--- config.mk ---
export PLATFORM = asap7
export DESIGN_NAME = lsu_bus_arbiter
export DESIGN_NICKNAME = d
export VERILOG_FILES = /design/src/rtl/lsu_bus_arbiter.sv
export SDC_FILE = /design/constraint.sdc
export NUM_CORES = 1
export LEC_CHECK = 0
export ABC_AREA = 1
export BUFFER_PORTS_ARGS = -buffer_cell BUFx3_ASAP7_75t_R
export CAP_MARGIN = 20
export CORE_UTILIZATION = 40
export CORNER = BC
export CTS_CLUSTER_DIAMETER = 5
export DETAILED_ROUTE_END_ITERATION = 10
export PLACE_DENSITY = 0.95
export SYNTH_ARGS = -nofsm -noshare
export SYNTH_HDL_FRONTEND = slang
export SYNTH_SLANG_ARGS = --single-unit
--- constraint.sdc ---
# times in ps, capacitances in fF
create_clock -name clk -period 300 [get_ports clk]
set_input_delay 30 -clock clk [delete_from_list [all_inputs] [get_ports clk]]
set_output_delay 30 -clock clk [all_outputs]
set_load 0.5 [all_outputs]
--- src/rtl/lsu_bus_arbiter.sv ---
// lsu_bus_arbiter: shares one valid/ready bus port between two requesters with a
// single outstanding transaction, using round-robin or fixed-priority grant.
module lsu_bus_arbiter #(
   parameter int PRIO_MODE = 0,
   parameter int WR_RSP    = 1
) (
   input  logic        clk,
   input  logic        rstn,
   input  logic        m0_req_vld,
   output logic        m0_req_rdy,
   input  logic        m0_req_wen,
   input  logic [2:0]  m0_req_rwtyp,
   input  logic [31:0] m0_req_addr,
   input  logic [31:0] m0_req_wdata,
   output logic        m0_rsp_vld,
   input  logic        m0_rsp_rdy,
   output logic [31:0] m0_rsp_rdata,
   input  logic        m1_req_vld,
   output logic        m1_req_rdy,
   input  logic        m1_req_wen,
   input  logic [2:0]  m1_req_rwtyp,
   input  logic [31:0] m1_req_addr,
   input  logic [31:0] m1_req_wdata,
   output logic        m1_rsp_vld,
   input  logic        m1_rsp_rdy,
   output logic [31:0] m1_rsp_rdata,
   output logic        s_req_vld,
   input  logic        s_req_rdy,
   output logic        s_req_wen,
   output logic [2:0]  s_req_rwtyp,
   output logic [31:0] s_req_addr,
   output logic [31:0] s_req_wdata,
   input  logic        s_rsp_vld,
   output logic        s_rsp_rdy,
   input  logic [31:0] s_rsp_rdata,
   output logic        arb_busy,
   output logic        arb_owner
);
   typedef enum logic [1:0] {IDLE, REQ, RSP} state_e;
   state_e state_q, state_d;
   logic owner_q, owner_d, last_q, last_d;
   logic gnt, in_req, in_rsp, own_rsp_rdy;

   // On contention round-robin picks whoever did not win last time
   assign gnt = (m0_req_vld && m1_req_vld) ? (PRIO_MODE != 0 ? 1'b0 : ~last_q) : m1_req_vld;

   always_ff @(posedge clk or negedge rstn) begin
      if (!rstn) begin
         state_q <= IDLE;
         owner_q <= 1'b0;
         last_q  <= 1'b1;
      end else begin
         state_q <= state_d;
         owner_q <= owner_d;
         last_q  <= last_d;
      end
   end

   always_comb begin
      state_d = state_q;
      owner_d = owner_q;
      last_d  = last_q;
      case (state_q)
         IDLE: if (m0_req_vld || m1_req_vld) begin
            state_d = REQ;
            owner_d = gnt;
            last_d  = gnt;
         end
         REQ: if (s_req_rdy) state_d = (s_req_wen && WR_RSP == 0) ? IDLE : RSP;
         RSP: if (s_rsp_vld && own_rsp_rdy) state_d = IDLE;
         default: state_d = IDLE;
      endcase
   end

   assign in_req      = state_q == REQ;
   assign in_rsp      = state_q == RSP;
   assign own_rsp_rdy = owner_q ? m1_rsp_rdy : m0_rsp_rdy;

   assign s_req_vld   = in_req;
   assign s_req_wen   = in_req && (owner_q ? m1_req_wen : m0_req_wen);
   assign s_req_rwtyp = in_req ? (owner_q ? m1_req_rwtyp : m0_req_rwtyp) : 3'd0;
   assign s_req_addr  = in_req ? (owner_q ? m1_req_addr : m0_req_addr) : 32'd0;
   assign s_req_wdata = in_req ? (owner_q ? m1_req_wdata : m0_req_wdata) : 32'd0;
   assign m0_req_rdy  = in_req && !owner_q && s_req_rdy;
   assign m1_req_rdy  = in_req && owner_q && s_req_rdy;

   // Stray downstream responses outside RSP never reach a requester
   assign s_rsp_rdy    = in_rsp && own_rsp_rdy;
   assign m0_rsp_vld   = in_rsp && !owner_q && s_rsp_vld;
   assign m1_rsp_vld   = in_rsp && owner_q && s_rsp_vld;
   assign m0_rsp_rdata = (in_rsp && !owner_q) ? s_rsp_rdata : 32'd0;
   assign m1_rsp_rdata = (in_rsp && owner_q) ? s_rsp_rdata : 32'd0;

   assign arb_busy  = state_q != IDLE;
   assign arb_owner = owner_q;
endmodule

==> Word level (Yosys, flattened, before mapping) <==
Cells that the tools add are included.
{ "word_totals": {"elab_cells": 42, "output_inout_bits": 140, "regBits": 4, "inputBits": 176} }
{ "classes": {"bitwise": 1, "muxes": 15, "n_eq_ne": 5, "n_reduce_logical": 18} }
{ "ops": {"columns": ["cell", "n"], "rows": [
  ["$mux W32", 6],
  ["$logic_and A1 B1 Y1", 12],
  ["$mux W2", 3],
  ["$mux W3", 2],
  ["$pmux W2 S3", 1],
  ["$ne A2 B2 Y1 const B", 2],
  ["$mux W1", 3],
  ["$reduce_and A3 Y1", 1],
  ["$eq A2 B1 Y1 const B", 1],
  ["$eq A2 B2 Y1 const B", 1],
  ["$logic_not A2 Y1", 1],
  ["$ne A2 B1 Y1 const B", 1],
  ["$reduce_and A2 Y1", 1],
  ["$reduce_bool A2 Y1", 1],
  ["$logic_not A1 Y1", 1],
  ["$logic_or A1 B1 Y1", 1],
  ["$not A1 Y1", 1]
]} }

==> Depth between registers and ports, before layout <==
Gate-level depths: netlist of run 1.
{ "depth": {"depth_word": 4, "depth_mapped": 5, "depth_no_buf": 4} }

==> Least setup slack after synthesis of run 1 <==
No wires, ideal clock.
{ "synth_timing": {"kind": "reg2out", "startpoint": "reg owner_q, in the netlist arb_owner", "endpoint": "out m0_rsp_rdata[21]", "n_path_buf": 2, "required_ps": 270.0, "arrival_time_ps": 127.3, "stages_incl_launch_ff": 4, "path_slack_ps": 142.7, "path_cell_list": "DFFASRHQNx1 > BUFx3 > BUFx2 > AND3x4"} }
{ "synth_via": {"elab_chain_len": 3} }
{ "synth_rtl": {"columns": ["item", "line_no", "rtl"], "rows": [
  ["from (decl)", "41", "logic owner_q, owner_d, last_q, last_d;"],
  ["from (signal assigned)", "54", "owner_q <= owner_d;"],
  ["$logic_not A1 Y1", "91", "assign m0_rsp_rdata = (in_rsp && !owner_q) ? s_rsp_rdata : 32'd0;"],
  ["$logic_and A1 B1 Y1", "91", null],
  ["$mux W32", "91", null],
  ["to (decl)", "17", "output logic [31:0] m0_rsp_rdata,"]
]} }
No other way between the ends.

==> Worst setup path after layout of run 1 <==
{ "layout_timing": {"startpoint": "reg state_q[0]", "endpoint": "out s_req_wdata[28]"} }
{ "layout_via": {"elab_chain_len": 2} }
{ "layout_rtl": {"columns": ["item", "line_no", "rtl"], "rows": [
  ["from (decl)", "40", "state_e state_q, state_d;"],
  ["from (signal assigned)", "53", "state_q <= state_d;"],
  ["$eq A2 B1 Y1", "75", "assign in_req = state_q == REQ;"],
  ["$mux W32", "83", "assign s_req_wdata = in_req ? (owner_q ? m1_req_wdata : m0_req_wdata) : 32'd0;"],
  ["to (decl)", "32", "output logic [31:0] s_req_wdata,"]
]} }
No other way between the ends.

==> results of run 1 <==
[report_power, final]
part	leakage, nW	switching [mW]	internal (mW)	total (mW)
clock	0.130	0.00764	0.0131	0.0208
combinational	51.0	0.495	0.712	1.21
sequential	0.458	0.0127	0.0357	0.0484
[cells in the final DEF (no fill, tap or decap), drive strengths merged]
cell type  count
OAI21          3
BUF          324
NOR2           3
NAND2          8
DFFASRHQN      4
AND2         137
AO21           1
TIEHI          4
INV            6
AOI21          2
AND3          69
OA21          68
[metal layers]
layer	vias up	global-route usage, %
M7	-	0
M6	0	0
M5	0	9.14
M4	201	7.78
M3	398	23.0
M2	1927	24.3
M1	1692	-
[final cells by class]
cell class | count | area, sq um | share of cell area [%]
tie | 4 | 0.175 | 0.280
sequential | 4 | 1.52 | 2.42
tap | 68 | 1.98 | 3.17
multi-input combinational | 291 | 30.2 | 48.3
clock buffer | 3 | 0.219 | 0.349
inverter | 6 | 0.306 | 0.489
timing repair buffer | 321 | 28.2 | 45.0
[through the flow]
stage	util [%]	power (mW)	hold slack (ps)
after detailed placement	72.2	1.26	24.8
final	72.6	1.28	9.40
after CTS	72.6	1.28	9.26
after floorplan	-	0.919	4.21
after global routing	72.6	1.33	9.87
after global placement	72.2	1.24	23.8
[how the worst max path moves through the flow]
stage	end	slack [ps]	depth (start not counted)
CTS	s_rsp_rdy	70	5
finish	s_req_wdata[28]	60	4
global placement	s_rsp_rdy	101	5
floorplan	m0_rsp_rdata[21]	143	3
global route	s_req_wdata[29]	58	4
detailed placement	s_rsp_rdy	97	5
[registers in the layout, summed over array words and instances (netlist names)]
name,count
arb_owner,1
last_q,1
state_q,2
[logic make-up after synthesis]
logic type             synth area share (%)
AOI/OAI and AO/OA                      21.2
buffers and inverters                  11.5
DFF                                    4.22
other                                 0.122
and+or+nand+nor                        63.0
[repair_timing]
action | in CTS | in global routing
gates resized for setup | 0 | 0
setup buffers | 0 | 0
hold endpoints to repair | 4 | 0
hold buffers | 1 | 0
[worst reg2reg max path: cells and delay by family, from the launching register on]
| kind | cells | stage delay (ps) |
|---|---|---|
| AO/OA/AOI/OAI | 1 | 16 |
| buffers and inverters | 2 | 47 |
| AND/OR/NAND/NOR | 1 | 51 |
| flip-flops | 1 | 49 |
==> summary.txt, run 1 <==
Run status
  • Status: complete, no violations

Logic synthesis
  • Cell area after synthesis: 35.9 sq um
  • Top cells by count, synth: AND2x2 (136), OA21x2 (68), AND3x1 (39)
  • Top_reg_cell synth: DFFASRHQNx1
  • Yosys warning count: 1
  • #FFs+latches synth: 4
  • Post-synthesis sequential area ratio: 4.22%
  • Synth area leader: AND2x2
  • Fraction of registers with async set/reset: 100%
  • Post-Syn Area per Cell: 0.106 sq um
  • Top-area cell type share of the netlist area: 33.1%
  • Synth unique cells: 21
  • Most frequent cell after synthesis: AND2x2
  • Area contributors post-synth: AND2x2 (33%), OA21x2 (19%), AND3x4 (17%), AND3x1 (9.5%), DFFASRHQNx1 (4.2%)
  • Post-Synthesis Cells: 338

Cells and area
  • Fillers: 492
  • Fin nets: 807
  • Syn-to-layout area delta: 74.4%
  • Diodes inserted: 0
  • Share of post-route cells with drive strength above 1: 89.3%
  • Final Instance Count excl. Fillers: 697
  • Final design area excluding fillers: 62.6 sq um

Route
  • WL M2: 446 um
  • Initial DRC Count: 110
  • WL final: 1460 um
  • Top Layer Used: M5
  • Routed Antenna Nets: 0
  • DR WL M3: 604 um
  • Post-DR vias/cell: 6.05
  • Vias: 4218
  • DRC viols: 0
  • Drt wl/cell: 2.09 um
  • DRT Pass-1 Iters: 2
  • M4 wire len: 208 um

GRT
  • GRT overflow: 0
  • Largest net degree at the start of global routing: 68
  • First-pass GRT wire length: 2210 um
  • Overall Global Routing Usage: 12.9%
  • Vias in the first global route: 4149

Setup path
  • Critical Path RT: 270 ps
  • Reg2Reg Depth: 4
  • Critical Path End Type: output pin
  • Slowest-stage cell, CP: DFFASRHQNx1
  • Crit-path max cell delay: 55 ps
  • Worst R2R Setup Slack: 123 ps
  • Worst R2R End: state_q[1]
  • Crit-path max FO: 49
  • WS Path Type: flip-flop to output pin
  • Critical path buffers and inverters: 2
  • Reg2reg start: state_q[1]
  • Worst Setup SP: state_q[0]
  • Cell Chain, Critical Path: NOR2x2 -> BUFx6f -> OA21x2 -> BUFx3
  • Startpoint types: flip-flop
  • CP top delay family: flip-flops
  • Arr. time, crit path: 210 ps

Worst hold path
  • HP Class: primary input to async pin

Die
  • Std-Cell Rows: 34
  • Core ar.: 86.3 sq um
  • Initial core utilization: 41.6%
  • Chip Height: 11.5 um
  • Total I/O pin count: 316
  • Die W: 11.5 um
  • Die ar.: 132 sq um

Clocking
  • Max H-tree Level: 1
  • Clock sinks: 4
  • Clock slew at reported path FFs: 7 ps
  • Clock buffer count from CTS: 3
  • Worst skew pair latency: 25 ps
  • CTS Buffer Depth: 2
  • CTS tree: built
  • Root buffer cell: BUFx2

Job
  • Max_cap viols: 0

STA
  • Final Skew: 0.815 ps
  • Maximum clock rate: 4160 MHz
  • Min cycle time layout: 240 ps
  • Period utilization: 80.1%
  • Endpoints failing hold: 0
  • RSZ-0062 raised after global routing: false
  • Slew HR: 61.3%
  • Least-Margin Pin Slew: 124 ps
  • PnR worst setup slack: 59.8 ps
  • Max-slew violations: 0
  • Final setup violation count: 0
  • Setup TNS: 0 ps

Power and ir drop
  • Pwr Density: 20400 nW/um^2
  • Worst vdd ir: 5.98 mV
  • Static leakage: 51.6 nW

Placement
  • Dpl ws: 97.0 ps
  • Routability cong.: 0.583
  • Dpl cells: 693
  • HPWL Detailed: 1270 um
  • PortBufs: 315
  • Post-DP Area: 62.3 sq um
(Power assumes the default switching activity.)
==> run 2, diff against run 1 <==
Settings changed: ABC_AREA 1 to 0, CORE_UTILIZATION 40 to 32, PLACE_DENSITY 0.95 to 0.88.
Clock period 300 ps to 220 ps, I/O delays scaled along.
==> run 2 against run 1 <==
Effect of this change:
- the flow now finishes with violations (negative setup slack)
- via count decreased by 3.8%
- power increased by 31%
- worst setup slack worse by 65 ps
- combinational power is 31% higher
- global-route usage fell by 2.0 points
- critical path type unchanged
- critical endpoint is now s_req_rwtyp[1]
- largest power group unchanged
==> summary.txt, run 2 <==
Run status
  • Status: complete, but fails checks
  • Failing checks: negative setup slack

Clocking
  • Clock buffer count from CTS: 3 (unchanged)
  • Clock slew at reported path FFs: 7 ps (about the same)
  • Clock sinks: 4 (unchanged)
  • CTS Buffer Depth: 2 (unchanged)
  • CTS tree: built
  • CTS resizes: 0 (unchanged)
  • Root buffer cell: BUFx2
  • Max H-tree Level: 1 (unchanged)
  • Worst skew pair latency: 25 ps (about the same)

Cells and area
  • Final design area excluding fillers: 60.6 sq um (-3.2%)
  • Most frequent cells in the layout: BUFx3 (319), AND2x2 (172), AO21x1 (71)
  • Most flops, register: state_q
  • Fin nets: 810 (+0.37%)
  • Syn-to-layout area delta: 85.5%
  • Share of post-route cells with drive strength above 1: 85.1% (-4.2 points)
  • Most common cell after layout, fill and taps aside: BUFx3
  • Max reg flops: 2 (unchanged)
  • Diodes inserted: 0 (unchanged)
  • Final Instance Count excl. Fillers: 706 (+1.3%)

Setup path
  • Crit-path max cell delay: 46 ps (-9 ps)
  • Startpoint types: flip-flop
  • CP top delay family: simple AND/OR/NAND/NOR gates
  • Most used cell, CP: BUFx3
  • Worst R2R Setup Slack: 73 ps (-50 ps)
  • Worst Setup SP: state_q[1]
  • WS Path Type: flip-flop to output pin
  • Critical Path RT: 198 ps (-72 ps)
  • Slowest-stage cell, CP: DFFASRHQNx1
  • Crit-path max FO: 71 (+45%)
  • Worst R2R End: state_q[1]
  • Reg2reg start: arb_owner
  • Arr. time, crit path: 204 ps (-7 ps)
  • Cell Chain, Critical Path: BUFx3 -> AND2x4 -> AND2x2 -> BUFx3
  • Crit path to: s_req_rwtyp[1]
  • Critical path depth: 4 (unchanged)
  • Critical Path End Type: output pin
  • Reg2Reg Depth: 5 (+1)
  • Critical path buffers and inverters: 2 (unchanged)

Logic synthesis
  • Post-Synthesis Cells: 330 (-2.4%)
  • Post-Syn Area per Cell: 0.0990 sq um (-6.8%)
  • Top_reg_cell synth: DFFASRHQNx1
  • Cell area after synthesis: 32.7 sq um (-9.0%)
  • Top-area cell type share of the netlist area: 46.1% (+13 points)
  • Synth unique cells: 21 (unchanged)
  • Fraction of registers with async set/reset: 100% (unchanged)
  • Synth area leader: AND2x2
  • Most frequent cell after synthesis: AND2x2
  • Top cells by count, synth: AND2x2 (172), AO21x1 (71), AND2x4 (33)
  • #FFs+latches synth: 4 (unchanged)
  • Post-synthesis sequential area ratio: 4.64% (+0.42 points)
  • Yosys warning count: 1 (unchanged)
  • Area contributors post-synth: AND2x2 (46%), AO21x1 (19%), AND2x4 (15%), DFFASRHQNx1 (4.6%), BUFx3 (2.7%)

Die
  • Die W: 12.1 um (+5.5%)
  • Initial core utilization: 32.5% (-9.1 points)
  • Die ar.: 146 sq um (+11%)
  • Chip Height: 12.1 um (+5.5%)
  • Core ar.: 100 sq um (+16%)
  • Std-Cell Rows: 37 (+8.8%)
  • Total I/O pin count: 316 (unchanged)

Job
  • Max_cap viols: 0 (unchanged)

Route
  • Initial DRC Count: 56 (-49%)
  • Vias: 4056 (-3.8%)
  • Post-DR vias/cell: 5.75 (-5.1%)
  • DRC viols: 0 (unchanged)
  • DRT Pass-1 Iters: 3 (+1)
  • WL M2: 442 um (-0.90%)
  • Drt wl/cell: 1.94 um (-7.0%)
  • Routed Antenna Nets: 0 (unchanged)
  • DR WL M3: 545 um (-9.8%)
  • M4 wire len: 263 um (+26%)
  • WL final: 1370 um (-5.8%)

Placement
  • Routability cong.: 0.613 (+5.1%)
  • HPWL Detailed: 1210 um (-4.9%)
  • Dpl ws: 25.4 ps (-71.6 ps)
  • Post-DP Area: 59.9 sq um (-3.9%)
  • Dpl cells: 698 (+0.72%)
  • PortBufs: 315 (unchanged)

STA
  • Endpoints failing hold: 0 (unchanged)
  • PnR worst setup slack: -5.69 ps (-65.5 ps)
  • Min cycle time layout: 226 ps
  • Final setup violation count: 18 (+18)
  • Final Skew: 0.774 ps (-0.0413 ps)
  • Least-Margin Pin Slew: 129 ps (+5.36 ps)
  • Period utilization: 103%
  • Slew HR: 59.6% (-1.7 points)
  • RSZ-0062 raised after global routing: false
  • Max-slew violations: 0 (unchanged)
  • Maximum clock rate: 4430 MHz

Power and ir drop
  • Worst vdd ir: 8.72 mV (+46%)
  • Pwr Density: 27600 nW/um^2 (+35%)
  • Static leakage: 50.3 nW (-2.6%)
  • Tot Pwr: 1.67 mW (+31%)

GRT
  • Largest net degree at the start of global routing: 72 (+5.9%)
  • GRT overflow: 0 (unchanged)
  • First-pass GRT wire length: 2100 um (-5.1%)
  • Overall Global Routing Usage: 11.0% (-2.0 points)
  • Vias in the first global route: 4190 (+0.99%)

Worst hold path
  • HP Class: primary input to async pin
## run 2: kinds of logic after synthesis
family | synth area share, %
AO/OA/AOI/OAI | 20.4
flip-flops | 4.64
other | 0.134
AND/OR/NAND/NOR | 64.2
buffers and inverters | 10.6
## run 2: worst min-delay path by stage
| stage | startpoint | endpoint | slack (ps) | cells past startpoint |
|---|---|---|---|---|
| final | rstn | state_q[0] | 0.8 | 2 |
| after global routing | rstn | state_q[0] | 0.4 | 2 |
| after CTS | rstn | state_q[0] | 0.6 | 2 |
| after detailed placement | rstn | arb_owner | 16 | 1 |
| after global placement | rstn | arb_owner | 16 | 1 |
| after floorplan | rstn | last_q | -4 | 0 |
## run 2: worst reg2reg max path, stage delays in order (launching register included)
cell         delay (ps)
DFFASRHQNx1          41
BUFx6f               18
BUFx3                23
AND2x2               24
AO21x1               19
AOI21x1               9
## run 2: metrics by stage
stage / utilization (%) / hold WS (ps) / setup TNS [ps]
finish: 60.4 / 0.816 / -53.6
global placement: 59.7 / 15.9 / 0
floorplan: - / -3.79 / 0
detailed placement: 59.7 / 16.4 / 0
CTS: 60.0 / 0.623 / -23.3
global route: 60.4 / 0.407 / 0
## run 2: cell type report
class / instances / area (sq um)
tap: 74 / 2.16
timing repair inverter: 1 / 0.0583
inverter: 5 / 0.277
timing repair buffer: 324 / 28.6
multi-input combinational: 291 / 27.6
tie: 4 / 0.175
clock buffer: 3 / 0.219
sequential: 4 / 1.52
fill: 517 / 39.7
## run 2: report_power, final
group	total (mW)	switching [mW]	internal, mW
Sequential	0.0606	0.0114	0.0492
Clock	0.0292	0.0113	0.0179
Combinational	1.58	0.595	0.987
## run 2: timing repair
item / 4_1_cts / 5_1_grt
endpoints found under the hold margin: 4 / 0
setup buffers: 0 / 3
hold buffers: 1 / 0
gates cloned: 0 / 1
pin swaps: 1 / 0
setup endpoints to repair: 40 / 129
## run 2: layer usage
| layer | up-vias | GRT usage [%] | share of wire, % |
|---|---|---|---|
| M3 | 412 | 19.9 | 40 |
| M2 | 1882 | 20.5 | 32 |
| M6 | 0 | 0 | 0 |
| M7 | - | 0 | 0 |
| M4 | 123 | 8.57 | 19 |
| M1 | 1639 | - | - |
| M5 | 0 | 5.39 | 8.9 |
